The PDK used here is IHP SG13G2 with a modified .lib file: the timing, capacitance and power values were changed, while the .lef, .gds and wire RC files are unchanged. All results below are for the modified .lib, and differ from what the original PDK gives.

==> config.mk <==
export PLATFORM = ihp-sg13g2
export DESIGN_NAME = seq_divider
export DESIGN_NICKNAME = d
export VERILOG_FILES = /design/src/rtl/seq_divider.sv
export SDC_FILE = /design/constraint.sdc
export NUM_CORES = 1
export LEC_CHECK = 0
export CAP_MARGIN = 20
export CORE_UTILIZATION = 40
export CTS_BUF_LIST = sg13g2_buf_8 sg13g2_buf_16
export DETAILED_ROUTE_END_ITERATION = 7
export DONT_BUFFER_PORTS = 1
export GPL_TIMING_DRIVEN = 0
export LIB_FILES = /design/modified/sg13g2_stdcell_typ_1p20V_25C.lib
export SLEW_MARGIN = 20
export SYNTH_ARGS = -nofsm -noshare
export SYNTH_HDL_FRONTEND = slang
export SYNTH_SLANG_ARGS = --single-unit
==> constraint.sdc <==
create_clock -name clk -period 1.9 [get_ports clk]
set_input_delay 0.38 -clock clk [delete_from_list [all_inputs] [get_ports clk]]
set_output_delay 0.38 -clock clk [all_outputs]
set_load 0.01 [all_outputs]
==> src/rtl/seq_divider.sv <==
// Sequential restoring divider: one quotient bit per clock, MSB first.
// Divide-by-zero bypasses the iteration and reports all-ones quotient.
module seq_divider #(
    parameter int DIVIDEND_W = 8,
    parameter int DIVISOR_W  = 4
) (
    input  logic                  clk,
    input  logic                  rst_n,
    input  logic                  start,
    input  logic [DIVIDEND_W-1:0] dividend,
    input  logic [DIVISOR_W-1:0]  divisor,
    output logic                  busy,
    output logic                  done,
    output logic [DIVIDEND_W-1:0] quotient,
    output logic [DIVISOR_W-1:0]  remainder,
    output logic                  div_by_zero
);

    localparam int CNT_W = (DIVIDEND_W > 1) ? $clog2(DIVIDEND_W) : 1;

    typedef enum logic [1:0] {IDLE, RUN, DONE} state_t;

    state_t                  state_q, state_d;
    logic [CNT_W-1:0]        cnt_q, cnt_d;
    logic [DIVIDEND_W-1:0]   dvd_q, dvd_d;
    logic [DIVIDEND_W-1:0]   qacc_q, qacc_d;
    logic [DIVIDEND_W-1:0]   quotient_q, quotient_d;
    logic [DIVISOR_W-1:0]    dsr_q, dsr_d;
    logic [DIVISOR_W-1:0]    remainder_q, remainder_d;
    logic [DIVISOR_W:0]      part_q, part_d;
    logic                    dbz_q, dbz_d;

    // One extra bit holds the shifted partial remainder, which can reach 2*divisor-1.
    logic [DIVISOR_W:0]      shifted;
    logic [DIVISOR_W:0]      diff;
    logic                    fits;

    assign shifted = {part_q[DIVISOR_W-1:0], dvd_q[DIVIDEND_W-1]};
    assign fits    = (shifted >= {1'b0, dsr_q});
    assign diff    = shifted - {1'b0, dsr_q};

    always_comb begin
        state_d     = state_q;
        cnt_d       = cnt_q;
        dvd_d       = dvd_q;
        dsr_d       = dsr_q;
        part_d      = part_q;
        qacc_d      = qacc_q;
        quotient_d  = quotient_q;
        remainder_d = remainder_q;
        dbz_d       = dbz_q;

        case (state_q)
            IDLE, DONE: begin
                if (start) begin
                    dvd_d  = dividend;
                    dsr_d  = divisor;
                    cnt_d  = '0;
                    part_d = '0;
                    qacc_d = '0;
                    if (divisor == '0) begin
                        state_d     = DONE;
                        quotient_d  = '1;
                        remainder_d = '0;
                        dbz_d       = 1'b1;
                    end else begin
                        state_d = RUN;
                    end
                end else if (state_q == DONE) begin
                    state_d = IDLE;
                end
            end
            RUN: begin
                part_d = fits ? diff : shifted;
                qacc_d = {qacc_q[DIVIDEND_W-2:0], fits};
                dvd_d  = {dvd_q[DIVIDEND_W-2:0], 1'b0};
                cnt_d  = cnt_q + 1'b1;
                // Results are published together with the final step.
                if (cnt_q == CNT_W'(DIVIDEND_W - 1)) begin
                    state_d     = DONE;
                    quotient_d  = qacc_d;
                    remainder_d = part_d[DIVISOR_W-1:0];
                    dbz_d       = 1'b0;
                end
            end
            default: state_d = IDLE;
        endcase
    end

    always_ff @(posedge clk or negedge rst_n) begin
        if (!rst_n) begin
            state_q     <= IDLE;
            cnt_q       <= '0;
            dvd_q       <= '0;
            dsr_q       <= '0;
            part_q      <= '0;
            qacc_q      <= '0;
            quotient_q  <= '0;
            remainder_q <= '0;
            dbz_q       <= 1'b0;
        end else begin
            state_q     <= state_d;
            cnt_q       <= cnt_d;
            dvd_q       <= dvd_d;
            dsr_q       <= dsr_d;
            part_q      <= part_d;
            qacc_q      <= qacc_d;
            quotient_q  <= quotient_d;
            remainder_q <= remainder_d;
            dbz_q       <= dbz_d;
        end
    end

    assign busy        = (state_q == RUN);
    assign done        = (state_q == DONE);
    assign quotient    = quotient_q;
    assign remainder   = remainder_q;
    assign div_by_zero = dbz_q;

endmodule

==> ihp-sg13g2_excerpts/config.mk <==
# Some lines of ihp-sg13g2/config.mk
# The design's config.mk overrides what is set with ?=.
export DONT_USE_CELLS += \
sg13g2_lgcp_1 \
sg13g2_sighold \
sg13g2_slgcp_1 \
sg13g2_dfrbp_2
export IO_PLACER_V ?= Metal2
export IO_PLACER_H ?= Metal3
export MIN_ROUTING_LAYER    ?= Metal2
export MAX_ROUTING_LAYER    ?= Metal5
==> ihp-sg13g2_excerpts/tech.lef <==
# Some lines of ihp-sg13g2/lef/sg13g2_tech.lef
LAYER Metal2
  TYPE ROUTING ;
  DIRECTION VERTICAL ;
  PITCH 0.48 ;
  WIDTH 0.20 ;
END Metal2
LAYER Metal3
  TYPE ROUTING ;
  DIRECTION HORIZONTAL ;
  PITCH 0.42 ;
  WIDTH 0.20 ;
END Metal3
LAYER Metal4
  TYPE ROUTING ;
  DIRECTION VERTICAL ;
  PITCH 0.48 ;
  WIDTH 0.20 ;
END Metal4
LAYER Metal5
  TYPE ROUTING ;
  DIRECTION HORIZONTAL ;
  PITCH 0.42 ;
  WIDTH 0.20 ;
END Metal5
# Some lines of ihp-sg13g2/lef/sg13g2_stdcell.lef
SITE CoreSite
  CLASS CORE ;
  SIZE 0.48 BY 3.78 ;
END CoreSite
==> ihp-sg13g2_excerpts/setRC.tcl <==
# Some lines of ihp-sg13g2/setRC.tcl
# kohm/um and pF/um, for estimates until the routed wires are extracted.
set_layer_rc -layer Metal2 -resistance 2.53519E-03 -capacitance 1.69121E-04
set_layer_rc -layer Metal3 -resistance 1.54329E-03 -capacitance 1.82832E-04
set_layer_rc -layer Metal4 -resistance 6.31424E-04 -capacitance 1.66454E-04
set_layer_rc -layer Metal5 -resistance 6.84051E-04 -capacitance 8.57431E-05
set_wire_rc -signal -resistance 2.07259E-03 -capacitance 1.73072E-04
set_wire_rc -clock -resistance 2.48603E-03 -capacitance 1.44812E-04
==> ihp-sg13g2_excerpts/modified/cells.lib <==
/* Modified .lib (not the original IHP SG13G2 values) */
/* An excerpt, not the whole library; the values are the modified ones that the flow read. Cells:
   for some kinds of gate, the type with the most instances after synthesis of run 1. It also covers
   part of the worst setup path after synthesis of run 1. Delay tables are given for some arcs of
   that path, cut to the rows and columns near its slews and loads. Of an arc's conditions, only
   those that set its delay on the path are kept. Further tables are examples, with their first few
   index points only. Everything else is left out. */
/* /design/modified/sg13g2_stdcell_typ_1p20V_25C.lib (modified) */
library (sg13g2_stdcell_typ_1p20V_25C) {
  delay_model : table_lookup;
  capacitive_load_unit (1,pf);
  leakage_power_unit : "1pW";
  time_unit : "1ns";
  voltage_unit : "1V";
  nom_voltage : 1.2;
  power_lut_template (POWER_7x7ds1) {
    variable_1 : input_transition_time;
    variable_2 : total_output_net_capacitance;
  }
  lu_table_template (TIMING_DELAY_7x7ds1) {
    variable_1 : input_net_transition;
    variable_2 : total_output_net_capacitance;
  }
  power_lut_template (passive_POWER_7x1ds1) {
    variable_1 : input_transition_time;
  }
  cell (sg13g2_a21o_1) {
    area : 12.7008;
    pin (X) {
      direction : "output";
      function : "((A1*A2)+B1)";
      timing () {
        related_pin : "B1";
        timing_sense : positive_unate;
        timing_type : combinational;
        when : "(A1 * !A2)";
        cell_fall (TIMING_DELAY_7x7ds1) {
          index_1 ("0.0966, 0.174");
          index_2 ("0.001, 0.0234");
          values ( \
            "0.209561, 0.320685", \
            "0.24993, 0.363652" \
          );
        }
      }
    }
    pin (A1) {
      direction : "input";
      capacitance : 0.00364156;
      rise_capacitance : 0.00363137;
      fall_capacitance : 0.00365175;
    }
    pin (A2) {
      direction : "input";
      capacitance : 0.00376184;
      rise_capacitance : 0.00382086;
      fall_capacitance : 0.0037028;
    }
    pin (B1) {
      direction : "input";
      capacitance : 0.00352638;
      rise_capacitance : 0.00361259;
      fall_capacitance : 0.0034402;
    }
  }
  cell (sg13g2_a21oi_1) {
    area : 9.072;
    cell_leakage_power : 143.096;
    pin (Y) {
      direction : "output";
      function : "!((A1*A2)+B1)";
      timing () {
        related_pin : "A2";
        timing_sense : negative_unate;
        timing_type : combinational;
        cell_fall (TIMING_DELAY_7x7ds1) {
          index_1 ("0.174, 0.3294");
          index_2 ("0.001, 0.0234");
          values ( \
            "0.15639, 0.355548", \
            "0.201414, 0.446749" \
          );
        }
      }
      internal_power () {
        related_pin : "B1";
        rise_power (POWER_7x7ds1) {
          index_1 ("0.0186, 0.0966, 0.174");
          index_2 ("0.001, 0.0234");
          values ( \
            "0.00365993, 0.00439017", \
            "0.00356292, 0.00398402", \
            "0.00381425, 0.00385908" \
          );
        }
      }
    }
    pin (A1) {
      direction : "input";
      capacitance : 0.00403865;
      rise_capacitance : 0.00400113;
      fall_capacitance : 0.00407617;
    }
    pin (A2) {
      direction : "input";
      capacitance : 0.00408632;
      rise_capacitance : 0.0041484;
      fall_capacitance : 0.00402423;
    }
    pin (B1) {
      direction : "input";
      capacitance : 0.00385691;
      rise_capacitance : 0.00395139;
      fall_capacitance : 0.00376244;
    }
  }
  cell (sg13g2_and2_1) {
    area : 9.072;
    cell_leakage_power : 162.38;
    pin (X) {
      direction : "output";
      function : "(A*B)";
    }
    pin (A) {
      direction : "input";
      capacitance : 0.00305107;
      rise_capacitance : 0.00305324;
      fall_capacitance : 0.00304889;
    }
    pin (B) {
      direction : "input";
      capacitance : 0.00304334;
      rise_capacitance : 0.0031074;
      fall_capacitance : 0.00297929;
    }
  }
  cell (sg13g2_and3_2) {
    area : 12.7008;
    pin (X) {
      direction : "output";
      function : "(A*B*C)";
      timing () {
        related_pin : "B";
        timing_sense : positive_unate;
        timing_type : combinational;
        cell_rise (TIMING_DELAY_7x7ds1) {
          index_1 ("0.174, 0.3294, 0.6408");
          index_2 ("0.001, 0.0468");
          values ( \
            "0.244091, 0.367605", \
            "0.299204, 0.427549", \
            "0.381218, 0.519113" \
          );
        }
      }
    }
    pin (A) {
      direction : "input";
      capacitance : 0.00306535;
      rise_capacitance : 0.00306088;
      fall_capacitance : 0.00306983;
    }
    pin (B) {
      direction : "input";
      capacitance : 0.00302875;
      rise_capacitance : 0.003085;
      fall_capacitance : 0.00297251;
    }
    pin (C) {
      direction : "input";
      capacitance : 0.00303341;
      rise_capacitance : 0.00310315;
      fall_capacitance : 0.00296366;
    }
  }
  cell (sg13g2_buf_1) {
    area : 7.2576;
    cell_leakage_power : 199.674;
    pin (X) {
      direction : "output";
      function : "A";
      timing () {
        related_pin : "A";
        timing_sense : positive_unate;
        timing_type : combinational;
        cell_rise (TIMING_DELAY_7x7ds1) {
          index_1 ("0.0186, 0.0966");
          index_2 ("0.001, 0.0234, 0.039");
          values ( \
            "0.057653, 0.133765, 0.184314", \
            "0.0962502, 0.173104, 0.223735" \
          );
        }
      }
    }
    pin (A) {
      direction : "input";
      capacitance : 0.00298767;
      rise_capacitance : 0.0030264;
      fall_capacitance : 0.00294895;
    }
  }
  cell (sg13g2_dfrbpq_1) {
    area : 48.9888;
    cell_leakage_power : 668.776;
    pin (Q) {
      direction : "output";
      function : "IQ";
      timing () {
        related_pin : "CLK";
        timing_sense : non_unate;
        timing_type : rising_edge;
        cell_rise (TIMING_DELAY_7x7ds1) {
          index_1 ("0.0186, 0.0966");
          index_2 ("0.001, 0.0234, 0.039");
          values ( \
            "0.264167, 0.37443, 0.447634", \
            "0.327662, 0.438896, 0.512296" \
          );
        }
      }
    }
    pin (CLK) {
      direction : "input";
      capacitance : 0.00282507;
      rise_capacitance : 0.00302874;
      fall_capacitance : 0.00258746;
      internal_power () {
        rise_power (passive_POWER_7x1ds1) {
          index_1 ("0.0186, 0.0966, 0.174");
          values ( \
            "0.0157969, 0.0152445, 0.0152823" \
          );
        }
      }
    }
    pin (D) {
      direction : "input";
      capacitance : 0.00144801;
      rise_capacitance : 0.00143772;
      fall_capacitance : 0.00145831;
    }
    pin (RESET_B) {
      direction : "input";
      capacitance : 0.00518839;
      rise_capacitance : 0.00519852;
      fall_capacitance : 0.00517995;
    }
    ff (IQ,IQN) {
      clear : "RESET_B'";
      clocked_on : "CLK";
      next_state : "D";
    }
  }
  cell (sg13g2_inv_1) {
    area : 5.4432;
    cell_leakage_power : 72.4537;
    pin (Y) {
      direction : "output";
      function : "!(A)";
      timing () {
        related_pin : "A";
        timing_sense : negative_unate;
        timing_type : combinational;
        cell_rise (TIMING_DELAY_7x7ds1) {
          index_1 ("0.0186, 0.0966, 0.174");
          index_2 ("0.001, 0.0234");
          values ( \
            "0.0248833, 0.102725", \
            "0.0481984, 0.154129", \
            "0.0598458, 0.194846" \
          );
        }
      }
    }
    pin (A) {
      direction : "input";
      capacitance : 0.00312552;
      rise_capacitance : 0.00318193;
      fall_capacitance : 0.00306912;
    }
  }
  cell (sg13g2_mux2_1) {
    area : 18.144;
    cell_leakage_power : 406.459;
    pin (X) {
      direction : "output";
      function : "(!S*A0)+(S*A1)";
      timing () {
        related_pin : "A0";
        timing_sense : positive_unate;
        timing_type : combinational;
        cell_rise (TIMING_DELAY_7x7ds1) {
          index_1 ("0.0186, 0.0966");
          index_2 ("0.001, 0.0234, 0.039");
          values ( \
            "0.101869, 0.192928, 0.250164", \
            "0.147661, 0.239148, 0.296509" \
          );
        }
      }
    }
    pin (A0) {
      direction : "input";
      capacitance : 0.00291958;
      rise_capacitance : 0.00296416;
      fall_capacitance : 0.00287498;
    }
    pin (A1) {
      direction : "input";
      capacitance : 0.00302884;
      rise_capacitance : 0.00307325;
      fall_capacitance : 0.00298444;
    }
    pin (S) {
      direction : "input";
      capacitance : 0.00530283;
      rise_capacitance : 0.00535142;
      fall_capacitance : 0.00525423;
    }
  }
  cell (sg13g2_nand2_1) {
    area : 7.2576;
    cell_leakage_power : 129.181;
    pin (Y) {
      direction : "output";
      function : "!(A*B)";
      timing () {
        related_pin : "A";
        timing_sense : negative_unate;
        timing_type : combinational;
        cell_rise (TIMING_DELAY_7x7ds1) {
          index_1 ("0.0186, 0.0966");
          index_2 ("0.001, 0.0234, 0.039");
          values ( \
            "0.0247626, 0.0946777, 0.141805", \
            "0.0476391, 0.141169, 0.189977" \
          );
        }
      }
      internal_power () {
        related_pin : "B";
        rise_power (POWER_7x7ds1) {
          index_1 ("0.0186, 0.0966, 0.174");
          index_2 ("0.001, 0.0234");
          values ( \
            "0.00214833, 0.00231082", \
            "0.00198032, 0.00216089", \
            "0.00210844, 0.00209298" \
          );
        }
      }
    }
    pin (A) {
      direction : "input";
      capacitance : 0.00372285;
      rise_capacitance : 0.00377666;
      fall_capacitance : 0.00366904;
    }
    pin (B) {
      direction : "input";
      capacitance : 0.00384177;
      rise_capacitance : 0.00399388;
      fall_capacitance : 0.00368966;
    }
  }
  cell (sg13g2_nor2_1) {
    area : 7.2576;
    cell_leakage_power : 100.337;
    pin (Y) {
      direction : "output";
      function : "!(A+B)";
    }
    pin (A) {
      direction : "input";
      capacitance : 0.00389207;
      rise_capacitance : 0.00385559;
      fall_capacitance : 0.00392855;
    }
    pin (B) {
      direction : "input";
      capacitance : 0.0037364;
      rise_capacitance : 0.00383075;
      fall_capacitance : 0.00364204;
    }
  }
  cell (sg13g2_nor2b_1) {
    area : 9.072;
    pin (Y) {
      direction : "output";
      function : "!(A+!B_N)";
      timing () {
        related_pin : "B_N";
        timing_sense : positive_unate;
        timing_type : combinational;
        cell_rise (TIMING_DELAY_7x7ds1) {
          index_1 ("0.0966, 0.174, 0.3294");
          index_2 ("0.001, 0.0234");
          values ( \
            "0.184501, 0.414724", \
            "0.222231, 0.452771", \
            "0.275905, 0.507838" \
          );
        }
      }
    }
    pin (A) {
      direction : "input";
      capacitance : 0.00374205;
      rise_capacitance : 0.00383665;
      fall_capacitance : 0.00364746;
    }
    pin (B_N) {
      direction : "input";
      capacitance : 0.00290039;
      rise_capacitance : 0.00293905;
      fall_capacitance : 0.00286175;
    }
  }
  cell (sg13g2_nor3_2) {
    area : 16.3296;
    pin (Y) {
      direction : "output";
      function : "!(A+B+C)";
      timing () {
        related_pin : "A";
        timing_sense : negative_unate;
        timing_type : combinational;
        cell_fall (TIMING_DELAY_7x7ds1) {
          index_1 ("0.0186, 0.0966, 0.174");
          index_2 ("0.001, 0.0468");
          values ( \
            "0.0459769, 0.141881", \
            "0.0990736, 0.224476", \
            "0.130122, 0.288608" \
          );
        }
      }
    }
    pin (A) {
      direction : "input";
      capacitance : 0.0073724;
      rise_capacitance : 0.0072882;
      fall_capacitance : 0.0074566;
    }
    pin (B) {
      direction : "input";
      capacitance : 0.0073623;
      rise_capacitance : 0.00736019;
      fall_capacitance : 0.0073644;
    }
    pin (C) {
      direction : "input";
      capacitance : 0.00713197;
      rise_capacitance : 0.00735123;
      fall_capacitance : 0.00691269;
    }
  }
  cell (sg13g2_o21ai_1) {
    area : 9.072;
    cell_leakage_power : 168.431;
    pin (Y) {
      direction : "output";
      function : "!((A1+A2)*B1)";
      timing () {
        related_pin : "A2";
        timing_sense : negative_unate;
        timing_type : combinational;
        cell_rise (TIMING_DELAY_7x7ds1) {
          index_1 ("0.0186, 0.0966, 0.174");
          index_2 ("0.001, 0.0234, 0.039");
          values ( \
            "0.0701806, 0.259637, 0.388483", \
            "0.105477, 0.30239, 0.431659", \
            "0.13025, 0.344154, 0.473948" \
          );
        }
      }
    }
    pin (A1) {
      direction : "input";
      capacitance : 0.00515847;
      rise_capacitance : 0.0053002;
      fall_capacitance : 0.00501675;
    }
    pin (A2) {
      direction : "input";
      capacitance : 0.00511112;
      rise_capacitance : 0.00539714;
      fall_capacitance : 0.0048251;
    }
    pin (B1) {
      direction : "input";
      capacitance : 0.00491073;
      rise_capacitance : 0.00504842;
      fall_capacitance : 0.00477305;
    }
  }
  cell (sg13g2_or3_1) {
    area : 12.7008;
    cell_leakage_power : 306.027;
    pin (X) {
      direction : "output";
      function : "(A+B+C)";
      timing () {
        related_pin : "A";
        timing_sense : positive_unate;
        timing_type : combinational;
        cell_rise (TIMING_DELAY_7x7ds1) {
          index_1 ("0.0186, 0.0966, 0.174");
          index_2 ("0.001, 0.0234");
          values ( \
            "0.0768221, 0.157314", \
            "0.125476, 0.206438", \
            "0.158554, 0.240816" \
          );
        }
      }
    }
    pin (A) {
      direction : "input";
      capacitance : 0.00368381;
      rise_capacitance : 0.00369883;
      fall_capacitance : 0.0036688;
    }
    pin (B) {
      direction : "input";
      capacitance : 0.00358923;
      rise_capacitance : 0.00364142;
      fall_capacitance : 0.00353705;
    }
    pin (C) {
      direction : "input";
      capacitance : 0.00341237;
      rise_capacitance : 0.00354913;
      fall_capacitance : 0.00327563;
    }
  }
  cell (sg13g2_xnor2_1) {
    area : 14.5152;
    cell_leakage_power : 270.726;
    pin (Y) {
      direction : "output";
      function : "!(A^B)";
      timing () {
        related_pin : "A";
        timing_sense : non_unate;
        timing_type : combinational;
        cell_rise (TIMING_DELAY_7x7ds1) {
          index_1 ("0.0186, 0.0966");
          index_2 ("0.001, 0.0234, 0.039");
          values ( \
            "0.0962811, 0.329955, 0.489134", \
            "0.14503, 0.386892, 0.546716" \
          );
        }
      }
    }
    pin (A) {
      direction : "input";
      capacitance : 0.0081516;
      rise_capacitance : 0.00819972;
      fall_capacitance : 0.00810347;
    }
    pin (B) {
      direction : "input";
      capacitance : 0.00737805;
      rise_capacitance : 0.00740893;
      fall_capacitance : 0.00734716;
    }
  }
}
Results with the modified .lib:
Word level (Yosys, flattened, before mapping)
Cells that the tools add are included.

Equality and inequality tests: 7. Multiplexer cells: 26. $add $sub $neg: 2. $lt $le $gt $ge: 1. Reductions and logical operators: 8.

Operators by type and width (number): 2-to-1 mux 8 bit (4); case mux 8 bit (2 select lines) (2); 2-to-1 mux 4 bit (5); case mux 4 bit (2 select lines) (2); case mux 7 bit (2 select lines) (1); 2-to-1 mux 2 bit (4); 2-to-1 mux 7 bit (1); case mux 3 bit (2 select lines) (1); AND reduction 2 bit (3); >= comparator 5 x 4 -> 1 bit (1); logical NOT 4 bit (1); inequality test 2 bit (second input constant) (2); case mux 2 bit (2 select lines) (1); AND reduction 4 bit (1); subtractor 4 bit (1); adder 3 x 1 -> 3 bit (second input constant) (1); equality test 3 bit (second input constant) (1); 2-to-1 mux 1 bit (3); 2-to-1 mux 3 bit (1); inequality test 3 bit (second input constant) (1); equality test 2 x 1 -> 1 bit (second input constant) (1); equality test 2 bit (second input constant) (1); logical NOT 2 bit (1); inequality test 2 x 1 -> 1 bit (second input constant) (1); other kinds (3) (3).

Register bits after elaboration: 41. Logic and storage cells: 53. Input bits: 15.

Depth between registers and ports, before layout
Gate-level depths: netlist of run 1.

Depth in word-level cells: 4. Gate-level depth with buffers: 7. Depth with buffers taken out: 6.

Worst setup path before layout of run 1
Ideal clock, no wire load.

Path type: register to register. Start: register dsr_q[0]. End: register qacc_q[0]. Cell stages (with the launch flop): 7. Path slack: -0.210 ns. Path buffers: 0. Arrival time: 1.894 ns. Library setup time: 0.216 ns. Cell sequence: dfrbpq_1 > nor2b_1 > and3_2 > nor3_2 > o21ai_1 > a21oi_1 > a21o_1.

Cells in the longest elaborated chain, start to end: 2.

RTL lines: from (decl) (line 28) `logic [DIVISOR_W-1:0] dsr_q, dsr_d;`; from (signal assigned) (line 105) `dsr_q <= dsr_d;`; >= comparator 5 x 4 -> 1 bit (line 39) `assign fits = (shifted >= {1'b0, dsr_q});`; case mux 7 bit (2 select lines) (line 53) `case (state_q)`; to (signal assigned) (line 107) `qacc_q <= qacc_d;`; to (decl) (line 26) `logic [DIVIDEND_W-1:0] qacc_q, qacc_d;`.

Every way passes these cells. A chain may end at the register's enable or synchronous reset.

Final worst setup path of run 1
Start: register dsr_q[0]. End: register remainder_q[0] (netlist: remainder[0]).

Cells in the longest elaborated chain, start to end: 4.

RTL lines: subtractor 4 bit / >= comparator 5 x 4 -> 1 bit (equally long branches) (line 40, 39); 2-to-1 mux 4 bit * (line 74) `part_d = fits ? diff : shifted;`; 2-to-1 mux 4 bit * (line 79) `if (cnt_q == CNT_W'(DIVIDEND_W - 1)) begin`; case mux 4 bit (2 select lines) * (line 53); to (signal assigned) (line 109) `remainder_q <= remainder_d;`; to (decl) (line 29) `logic [DIVISOR_W-1:0] remainder_q, remainder_d;`.

Every way passes the cells marked *; elsewhere a longest branch is shown, timed or not. The select of a mux whose other input is x is not followed.

Use of the excerpt's cells after synthesis of run 1
Cells by type: dfrbpq_1 (number 41, total area 2008.5 um^2); nand2_1 (number 34, total area 246.8 um^2); a21oi_1 (number 26, total area 235.9 um^2); o21ai_1 (number 22, total area 199.6 um^2); nor2_1 (number 21, total area 152.4 um^2); inv_1 (number 10, total area 54.4 um^2); and2_1 (number 8, total area 72.6 um^2); buf_1 (number 8, total area 58.1 um^2); nor2b_1 (number 4, total area 36.3 um^2); mux2_1 (number 3, total area 54.4 um^2); xnor2_1 (number 3, total area 43.5 um^2); a21o_1 (number 3, total area 38.1 um^2); nor3_2 (number 1, total area 16.3 um^2); and3_2 (number 1, total area 12.7 um^2); or3_1 (number 1, total area 12.7 um^2); types not in the excerpt (11) (number 37, total area 388.2 um^2); total (number 223, total area 3630.5 um^2).

Worst setup path after synthesis of run 1, arc by arc
Ideal clock, no wire load.

Path type: register to register. Launch clock arrival: 0.0000 ns.

Arc by arc: dfrbpq_1 (timing arc CLK->Q, edge in and out rise->rise, input slew 0.0000 ns, load capacitance 0.0162 pF, cell delay 0.3236 ns); nor2b_1 (timing arc B_N->Y, edge in and out rise->rise, input slew 0.1275 ns, load capacitance 0.0185 pF, cell delay 0.3800 ns); and3_2 (timing arc B->X, edge in and out rise->rise, input slew 0.3030 ns, load capacitance 0.0148 pF, cell delay 0.3284 ns); nor3_2 (timing arc A->Y, edge in and out rise->fall, input slew 0.0850 ns, load capacitance 0.0086 pF, cell delay 0.1112 ns); o21ai_1 (timing arc A2->Y, edge in and out fall->rise, input slew 0.1584 ns, load capacitance 0.0204 pF, cell delay 0.3079 ns); a21oi_1 (timing arc A2->Y, edge in and out rise->fall, input slew 0.2908 ns, load capacitance 0.0034 pF, cell delay 0.2157 ns); a21o_1 (timing arc B1->X, edge in and out fall->fall, input slew 0.1269 ns, load capacitance 0.0015 pF, cell delay 0.2276 ns).

Arrival time: 1.8945 ns. Required time: 1.6842 ns. Path slack: -0.2102 ns.

Results with the modified .lib:
==> impl_results.md, run 1 <==
- Top cell by count, worst path: buf_2
- Diodes inserted: 0
- Critical Path End Type: flip-flop
- I/O Buffers: 0
- Per-cell routed wire length: 25.9 um
- TritonCTS Buffers: 9
- First-pass GRT wire length: between 10000 and 15000 um
- Iteration-0 DRC count of the detailed router: between 90 and 100
- Max-cap violations: 0
- IO Count: 30
- Cells after Synth: about 220
- Max-slew violation count: 0
- Mapped cell area: between 3000 and 4000 um^2
- CTS tree: built
- Mean area per synthesized cell: roughly 16 um^2
- Number of distinct library cells after synthesis: 26
- Bufs on Longest Clock Path: 2
- Mapped Nets: 238
- Via density: 6.20
- Placed insts: approximately 230
- Total power: 5.15 mW
- Worst path slowest cell: dfrbpq_2
- Status: finished, violations left
- Fraction of layout cells with a size suffix above 1: 0.173
- Antenna-violating nets left: 0
- DRC: 0
- Hold Vio Cnt, Final: 0
- Largest net degree at the start of global routing: 42
- Hold Crit Class: input pin to flip-flop
- Peak Freq: 497 MHz
- Crit path max fanout: 3
- Fillers: slightly below 500
- Crit Path Class: flip-flop to flip-flop
- Clock Latency Late Sink: 0.22 ns
- TAP cells: 0
- P&R area growth vs syn: 15.8%
- Die Area: approximately 17000 um^2
- Total grt overflow: 0
- Die Wd: 130 um
- Clk root buf: buf_8
- Fin crit share: 1.06
- TNS Setup: -0.694 ns
- Sequential-to-total area share from yosys stat: 0.553
- CTS clock-pin slew for the worst setup and hold paths: 0.04 ns
- H-Tree Level Count: 3
- Worst setup margin: -0.110 ns
- Row count: 24
- Synthesis-stage register bit count: 41
- Number of synthesis warnings: 1
- Final Non-Filler Cells: between 200 and 300
- Number of global-route vias before repair: about 1700
- DR vias: between 1500 and 2000
- Final WL: 6880 um
- Max-slew headroom: 0.839
- Placed wire-length estimate: between 4000 and 5000 um
- Violated checks: setup timing
- Max-fanout violation count: 0
- GR Util All Layers: 0.0581
- Crit path cell chain: buf_2 > nand2b_2 > a221oi_1 > buf_2 > nor3_2 > o21ai_1 > buf_2 > mux2_2 > nand3_1
- Slew @ Worst Pin: 0.403 ns
- Critical path startpoint category: flip-flop
- Initial antenna violation count: 0
- Slowest cell delay on critical path: around 0.33 ns
- Crit path required time: roughly 1.9 ns
- Pwr/cell area: approximately 1200 nW/um^2
- Final setup viols: 8
- Drt pass-1 iters: 4
- Die H: between 100 and 150 um
- Hold WS: 0.291 ns
- Unrepaired setup endpoints after global routing: true
- Starting Density: 0.423
- Period minus WS final: between 2 and 2.5 ns
- Num Clock Sinks: 41
- Worst ir drop on vdd: 7.53 mV
- Gpl congestion: just under 0.5
- NumNets Final: about 280
- Final core utilization: 0.490
- CP arrival: 2.03 ns
- Layout Skew: roughly 0.0037 ns
- Leak: 475 nW
- Core area: between 8000 and 9000 um^2
## synth_stat cells, drive strengths merged
master / instances / area share
dfrbpq: 41 / 0.55
or2: 1 / 0.0025
nor3: 1 / 0.0045
a21o: 3 / 0.010
nor2: 21 / 0.042
o21ai: 22 / 0.055
buf: 9 / 0.018
xnor2: 3 / 0.012
nand2b: 13 / 0.034
a221oi: 2 / 0.0080
mux2: 5 / 0.026
nor4: 3 / 0.0090
nand3: 11 / 0.027
and2: 8 / 0.020
a21oi: 26 / 0.065
nand3b: 1 / 0.0035
or3: 1 / 0.0035
nor2b: 4 / 0.010
nand4: 1 / 0.0030
inv: 10 / 0.015
nand2: 34 / 0.068
a22oi: 2 / 0.0060
and3: 1 / 0.0035
## final cells by class
cell class                 count  area (um^2)  area share
sequential                    41         2020       0.480
multi-input combinational    163         1580       0.375
timing repair buffer          27          238      0.0565
clock buffer                   9          212      0.0505
buffer                         9         68.9      0.0164
inverter                      10         54.4      0.0129
clock inverter                 7         38.1     0.00906
## stage by stage
stage,setup slack (ns),area [um^2]
floorplan,-0.0929,3650
global placement,-0.501,3650
detailed placement,-0.754,3710
CTS,-0.0687,4100
global route,-0.262,4210
finish,-0.110,4210
## final timing paths
check / startpoint / to / slack (ns) / cells past startpoint
setup / recovery: dsr_q[0] / remainder[0] / -0.11 / 9
min in group asynchronous: rst_n / quotient[7] / 0.32 / 0
setup reg to reg: dsr_q[0] / remainder[0] / -0.11 / 9
hold / removal: divisor[2] / dsr_q[2] / 0.29 / 2
hold reg to reg: dvd_q[0] / dvd_q[1] / 0.47 / 2
max in group asynchronous: rst_n / div_by_zero / 1.53 / 0
## power breakdown
group          internal [mW]  switching, mW  total (mW)
Clock                  0.655          0.260       0.915
Combinational          0.837          0.740        1.58
Sequential              2.42          0.246        2.66
Total                   3.91           1.25        5.15
## kinds of logic (layout without fill, tap and decap cells)
group                  after synthesis  count (layout)  synth area share
AO/OA/AOI/OAI                       55              55             0.144
XOR/XNOR                             3               3            0.0120
AND/OR/NAND/NOR                    100             100             0.231
flip-flops                          41              41             0.553
buffers and inverters               19              62            0.0335
multiplexers                         5               5            0.0260
## registers in the layout, indices dropped and copies added, names as in the netlist
name and count:
cnt_q 3, div_by_zero 1, dsr_q 4, dvd_q 8, part_q 4, qacc_q 7
quotient 8, remainder 4, state_q 2
## critical path, delay by kind of cell, from the launching register on
kind	cells	cell delay [ns]
compound gates	2	0.50
buf+inv	3	0.49
flops	1	0.33
mux	1	0.24
simple gates	3	0.23
## layout by cell type, fill, tap and decap left out, types with 8 or more instances in the layout
cell / n
nor2_1: 20
and2_1: 8
buf_2: 12
dfrbpq_1: 36
nand2_1: 32
buf_8: 10
buf_1: 22
nand2b_1: 12
inv_1: 17
a21oi_1: 22
o21ai_1: 22
nand3_1: 11
## routing by layer
metal / up-vias / track usage / routed length [um]
Metal1: 868 / - / -
Metal2: 751 / 0.145 / 3640
Metal3: 30 / 0.0936 / 3100
Metal4: 0 / 0.000274 / 142
Metal5: - / 0 / 0
## timing repair
item,4_1_cts,5_1_grt
pin swaps,8,6
gates resized for setup,18,8
hold buffers,0,0
setup endpoints to repair,30,16
gates cloned,0,0
setup buffers,9,9
(Power assumes the default switching activity.)
==> run 2, diff against run 1 <==
--- a/config.mk
+++ b/config.mk
@@ -6,6 +6,7 @@
 export NUM_CORES = 1
 export LEC_CHECK = 0
 export CAP_MARGIN = 20
+export CORE_MARGIN = 20
 export CORE_UTILIZATION = 40
 export CTS_BUF_LIST = sg13g2_buf_8 sg13g2_buf_16
 export DETAILED_ROUTE_END_ITERATION = 7
==> constraint.sdc (replaced) <==
create_clock -name clk -period 1.9 [get_ports clk]
set_input_delay 0.095 -clock clk [delete_from_list [all_inputs] [get_ports clk]]
set_output_delay 0.095 -clock clk [all_outputs]
set_load 0.005 [all_outputs]
Results with the modified .lib:
==> impl_results.md, run 2 (synthesized netlist as in run 1, its figures left out) <==
- Status: finished, violations left
- Violated checks: setup timing
- Max-fanout violation count: 0 (unchanged)
- CTS clock-pin slew for the worst setup and hold paths: 0.03 ns (about the same)
- Total grt overflow: 0 (unchanged)
- Placed wire-length estimate: 4740 um (-0.12%)
- H-Tree Level Count: 3 (unchanged)
- Slew @ Worst Pin: 0.688 ns (+0.285 ns)
- GR Util All Layers: 0.0535 (-0.00453)
- Pwr/cell area: 1210 nW/um^2 (-1.6%)
- Period minus WS final: 2.01 ns (-0.00321 ns)
- Gpl congestion: 0.512 (+6.6%)
- Leak: 470 nW (-0.95%)
- Critical path startpoint category: flip-flop
- Worst flop-to-flop path startpoint: dsr_q[0]
- Worst-case reg-to-reg path depth: 7 (-2)
- Max-slew headroom: 0.726 (-0.114)
- Antenna-violating nets left: 0 (unchanged)
- Hold path depth: 2 (unchanged)
- Number of global-route vias before repair: 1654 (-2.6%)
- Fraction of layout cells with a size suffix above 1: 0.165 (-0.00806)
- Hold Crit Class: input pin to flip-flop
- Metal3 Wirelength: 3140 um (+1.2%)
- Metal4 wire length: 271 um (+91%)
- Most frequent cells in the layout: dfrbpq_1 (35), buf_1 (34), nand2_1 (32), o21ai_1 (22), a21oi_1 (22)
- Crit path cell chain: nor2b_2 > xnor2_1 > buf_2 > nor4_2 > or3_1 > a21oi_2 > a22oi_1
- TNS Setup: -0.423 ns (+0.272 ns)
- Drt pass-1 iters: 4 (unchanged)
- Top layer in use: Metal4
- CP arrival: 1.98 ns (-0.05 ns)
- CTS tree: built
- Worst setup margin: -0.107 ns (+0.00321 ns)
- Clk root buf: buf_8
- TritonCTS Buffers: 9 (unchanged)
- Clock Latency Late Sink: 0.22 ns (about the same)
- P&R area growth vs syn: 18.2%
- Slowest cell delay on critical path: 0.33 ns (about the same)
- Commonest non-fill, non-tap cell in the layout: dfrbpq_1
- Final setup viols: 7 (-1)
- I/O Buffers: 0 (unchanged)
- NumNets Final: 289 (+4.7%)
- Row count: 24 (unchanged)
- Die Area: 18300 um^2 (+7.8%)
- Worst path slowest cell: dfrbpq_2
- Fin crit share: 1.06 (-0.00169)
- First-pass GRT wire length: 10600 um (-2.6%)
- Starting Density: 0.421 (-0.00214)
- Wl on Metal2: 3420 um (-6.2%)
- Bufs on Longest Clock Path: 2 (unchanged)
- Num Clock Sinks: 41 (unchanged)
- Final WL: 6820 um (-0.86%)
- DR vias: 1692 (+2.6%)
- Diodes inserted: 0 (unchanged)
- Layout Skew: 0.00179 ns (-0.00191 ns)
- Iteration-0 DRC count of the detailed router: 87 (-11%)
- Die Wd: 135 um (+3.8%)
- Critical Path End Type: flip-flop
- Hold EP: dsr_q[1]
- Capturing point of the worst reg2reg path: remainder[1]
- Largest net degree at the start of global routing: 42 (unchanged)
- Max-cap violations: 0 (unchanged)
- Initial antenna violation count: 0 (unchanged)
- Worst R2R Setup Slack: -0.11 ns (about the same)
- IO Count: 30 (unchanged)
- DRC: 0 (unchanged)
- Post-route cell area: 4290 um^2 (+2.0%)
- Crit path max fanout: 3 (unchanged)
- Die H: 135 um (+3.8%)
- Placement Cell Area: 3710 um^2 (unchanged)
- Hold Vio Cnt, Final: 0 (unchanged)
- TAP cells: 0 (unchanged)
- Peak Freq: 498 MHz (+0.16%)
- Max-slew violation count: 0 (unchanged)
- Crit Path Class: flip-flop to flip-flop
- Via density: 6.06 (-2.2%)
- Worst ir drop on vdd: 10.2 mV (+35%)
- Unrepaired setup endpoints after global routing: true
- Min-delay src: divisor[1]
- Crit path required time: 1.87 ns (-0.05 ns)
- Core area: 8620 um^2 (+0.51%)
- Per-cell routed wire length: 24.5 um (-5.5%)
## run 2: worst max-delay path by stage
stage                     cells past startpoint  slack [ns]       from            to
after floorplan                               6       -0.09   dvd_q[7]     qacc_q[0]
after global placement                        5       -0.36  part_q[0]     qacc_q[0]
after detailed placement                      5       -0.44  part_q[0]     qacc_q[0]
after CTS                                     7       -0.05   dsr_q[0]     part_q[1]
after global routing                          7       -0.29   dsr_q[0]  remainder[1]
final                                         7       -0.11   dsr_q[0]  remainder[1]
## run 2: worst max-delay path: cells and delay by family (launching register included)
family / cells / cell delay [ns]
AO/OA/AOI/OAI: 2 / 0.30
buffers and inverters: 1 / 0.16
AND/OR/NAND/NOR: 3 / 0.71
XOR/XNOR: 1 / 0.27
flip-flops: 1 / 0.33
## run 2: per-stage QoR
step / total power [mW] / setup WS (ns) / hold slack (ns) / std cells / util
6_report: 5.18 / -0.107 / 0.0322 / 279 / 0.498
5_1_grt: 5.40 / -0.291 / 0.0367 / 279 / 0.498
4_1_cts: 5.01 / -0.0540 / 0.0207 / 264 / 0.479
3_5_place_dp: 3.92 / -0.438 / 0.245 / 232 / 0.430
3_3_place_gp: 3.84 / -0.356 / 0.246 / 223 / 0.423
2_1_floorplan: 3.62 / -0.0929 / 0.238 / 223 / -
## run 2: area by class of cell
class	instances	area [um^2]
plain buffers	9	67.1
clock buffers	9	212
fillers	499	4330
multi-input cells	163	1570
flip-flops and latches	41	2020
inverters	10	54.4
clock inverters	7	38.1
repair buffers	40	334
## run 2: per-layer routing
layer,vias to the layer above,global-route usage
Metal5,-,0
Metal4,0,0
Metal3,44,0.0860
Metal2,756,0.134
Metal1,892,-
## run 2: where the power goes
part	internal, mW	switching, mW
sequential	2.42	0.219
combinational	0.880	0.747
clock	0.655	0.256
total	3.95	1.22
## run 2: timing repair
item | 4_1_cts | 5_1_grt
gates resized for setup | 13 | 11
hold buffers | 1 | 0
cloned | 0 | 0
pin swaps | 9 | 10
hold endpoints to repair | 1 | 0
setup buffers | 15 | 15
endpoints found under the setup margin | 27 | 32
==> run 3, diff against run 2 <==
--- a/config.mk
+++ b/config.mk
@@ -7,12 +7,13 @@
 export LEC_CHECK = 0
 export CAP_MARGIN = 20
 export CORE_MARGIN = 20
-export CORE_UTILIZATION = 40
+export CORE_UTILIZATION = 53
 export CTS_BUF_LIST = sg13g2_buf_8 sg13g2_buf_16
 export DETAILED_ROUTE_END_ITERATION = 7
 export DONT_BUFFER_PORTS = 1
 export GPL_TIMING_DRIVEN = 0
 export LIB_FILES = /design/modified/sg13g2_stdcell_typ_1p20V_25C.lib
+export PLACE_DENSITY = 0.74
 export SLEW_MARGIN = 20
 export SYNTH_ARGS = -nofsm -noshare
 export SYNTH_HDL_FRONTEND = slang
Results with the modified .lib:
==> impl_results.md, run 3 (synthesized netlist as in run 1, its figures left out) <==
- Status: finished, violations left
- Violated checks: setup timing
- Worst flop-to-flop path startpoint: dsr_q[0]
- Initial antenna violation count: 0 (unchanged)
- Iteration-0 DRC count of the detailed router: 82 (-5.7%)
- Worst setup margin: -0.134 ns (-0.0274 ns)
- Sw frac: 0.237 (+0.00133)
- Fraction of layout cells with a size suffix above 1: 0.152 (-0.0130)
- CTS tree: built
- Slew @ Worst Pin: 0.615 ns (-0.0726 ns)
- Row count: 21 (-13%)
- Fin crit share: 1.07 (+0.0144)
- NumNets Final: 280 (-3.1%)
- Clock Power Share: 0.179 (+0.003)
- Crit path max fanout: 3 (unchanged)
- Final Non-Filler Cells: 270 (-3.2%)
- Worst ir drop on vdd: 16.0 mV (+57%)
- DRC: 0 (unchanged)
- IO Count: 30 (unchanged)
- Clk root buf: buf_8
- Pint: 3.87 mW (-2.1%)
- Wl on Metal2: 3590 um (+5.0%)
- Metal4 wire length: 200 um (-26%)
- Layout Skew: 0.00383 ns (+0.00204 ns)
- Starting Density: 0.554 (+0.133)
- Psw: 1.21 mW (-1.4%)
- Hold Vio Cnt, Final: 0 (unchanged)
- Via density: 6.30 (+3.9%)
- Die Wd: 123 um (-9.2%)
- Placed wire-length estimate: 4500 um (-5.0%)
- Unrepaired setup endpoints after global routing: true
- DR vias: 1702 (+0.59%)
- CP startpoint: dsr_q[0]
- Largest net degree at the start of global routing: 42 (unchanged)
- Final WL: 6670 um (-2.2%)
- Final setup viols: 8 (+1)
- Capturing point of the worst reg2reg path: remainder[0]
- GR Util All Layers: 0.0620 (+0.00849)
- Leak: 276 nW (-41%)
- TAP cells: 0 (unchanged)
- Sequential power share: 0.522 (+0.012)
- Peak Freq: 492 MHz (-1.3%)
- Hold Crit Class: input pin to async pin
- Diodes inserted: 0 (unchanged)
- Per-cell routed wire length: 24.7 um (+1.1%)
- Placed insts: 232 (unchanged)
- Max-slew headroom: 0.755 (+0.0290)
- Core area: 6550 um^2 (-24%)
- Crit path to: remainder[0]
- Worst R2R Setup Slack: -0.13 ns (-0.03 ns)
- Die H: 123 um (-9.2%)
- CTS clock-pin slew for the worst setup and hold paths: 0.03 ns (about the same)
- Period minus WS final: 2.03 ns (+0.0274 ns)
- Pwr/cell area: 1210 nW/um^2 (+0.29%)
- Critical path startpoint category: flip-flop
- Drt pass-1 iters: 4 (unchanged)
- Crit path required time: 1.92 ns (+0.05 ns)
- I/O Buffers: 0 (unchanged)
- Num Clock Sinks: 41 (unchanged)
- Max-slew violation count: 0 (unchanged)
- Critical Path End Type: flip-flop
- Clock Latency Late Sink: 0.22 ns (about the same)
- Commonest non-fill, non-tap cell in the layout: dfrbpq_1
- Max-fanout violation count: 0 (unchanged)
- Bufs on Longest Clock Path: 2 (unchanged)
- Number of global-route vias before repair: 1658 (+0.24%)
- Worst-case reg-to-reg path depth: 9 (+2)
- Place WS: -0.432 ns (+0.00615 ns)
- Gpl congestion: 0.502 (-2.0%)
- Metal3 Wirelength: 2880 um (-8.2%)
- Crit Path Class: flip-flop to flip-flop
- P&R area growth vs syn: 15.5%
- CP arrival: 2.06 ns (+0.08 ns)
- Die Area: 15100 um^2 (-18%)
- TritonCTS Buffers: 9 (unchanged)
- Hold WS: 0.0266 ns (-0.00562 ns)
- H-Tree Level Count: 3 (unchanged)
- Antenna-violating nets left: 0 (unchanged)
- Most frequent cells in the layout: dfrbpq_1 (35), nand2_1 (32), buf_1 (28), o21ai_1 (22), a21oi_1 (21)
- Max-cap violations: 0 (unchanged)
- First-pass GRT wire length: 10400 um (-2.0%)
- Total grt overflow: 0 (unchanged)
- Logic gate share of total power: 0.299 (-0.015)
-- run 3: cell types whose count changed in the layout (fill, tap and decap cells not counted) --
cell / before / now
buf_1: 34 / 28
nor2b_2: 3 / 2
a21oi_2: 4 / 5
buf_2: 12 / 10
nor4_2: 2 / 0
nor2b_1: 1 / 2
buf_4: 2 / 1
a21oi_1: 22 / 21
nor4_1: 1 / 3
-- run 3: layout make-up --
cell class              instances  area [um^2]
fillers                       310         2360
flip-flops and latches         41         2020
multi-input cells             163         1550
repair buffers                 31          258
clock buffers                   9          212
plain buffers                   9         67.1
inverters                      10         54.4
clock inverters                 7         38.1
-- run 3: metrics by stage --
| stage | setup TNS [ns] | area, um^2 | power, mW | utilization |
|---|---|---|---|---|
| after floorplan | -0.116 | 3650 | 3.62 | - |
| after global placement | -3.43 | 3650 | 3.83 | 0.556 |
| after detailed placement | -6.52 | 3710 | 3.91 | 0.566 |
| after CTS | -0.137 | 4130 | 4.99 | 0.630 |
| after global routing | -1.64 | 4190 | 5.27 | 0.640 |
| final | -0.634 | 4190 | 5.08 | 0.640 |
-- run 3: worst min path at each step --
stage	from	endpoint	slack, ns	cells past startpoint
2_1_floorplan	divisor[1]	dsr_q[1]	0.24	2
3_3_place_gp	divisor[1]	dsr_q[1]	0.25	2
3_5_place_dp	divisor[2]	dsr_q[2]	0.25	2
4_1_cts	divisor[2]	dsr_q[2]	0.005	2
5_1_grt	rst_n	quotient[6]	0.03	0
6_report	rst_n	quotient[6]	0.03	0
-- run 3: power groups by stage --
stage	Combinational, mW	Clock, mW	Sequential, mW
3_3_place_gp	1.17	0	2.66
5_1_grt	1.64	0.952	2.69
2_1_floorplan	1.03	0	2.59
3_5_place_dp	1.24	0	2.66
6_report	1.52	0.910	2.65
4_1_cts	1.43	0.919	2.65
-- run 3: per-layer routing --
layer | vias up | global-route usage | share of wire
Metal5 | - | 0 | 0.0013
Metal4 | 2 | 0.000927 | 0.030
Metal3 | 43 | 0.0930 | 0.43
Metal2 | 781 | 0.163 | 0.54
Metal1 | 876 | - | -
-- run 3: critical path: stages, from the launching register on --
cell      delay, ns
dfrbpq_2       0.33
buf_2          0.12
nand2b_2       0.08
a221oi_1       0.28
buf_2          0.20
nor3_2         0.09
o21ai_1        0.26
buf_2          0.19
mux2_2         0.24
nand3_1        0.05
-- run 3: what timing repair did --
item                                    CTS  global route
setup buffers                            17             4
pin swaps                                 7             4
gates cloned                              0             0
endpoints found under the setup margin   27            31
endpoints found under the hold margin     0             1
hold buffers                              0             1
gates resized for setup                  11             7
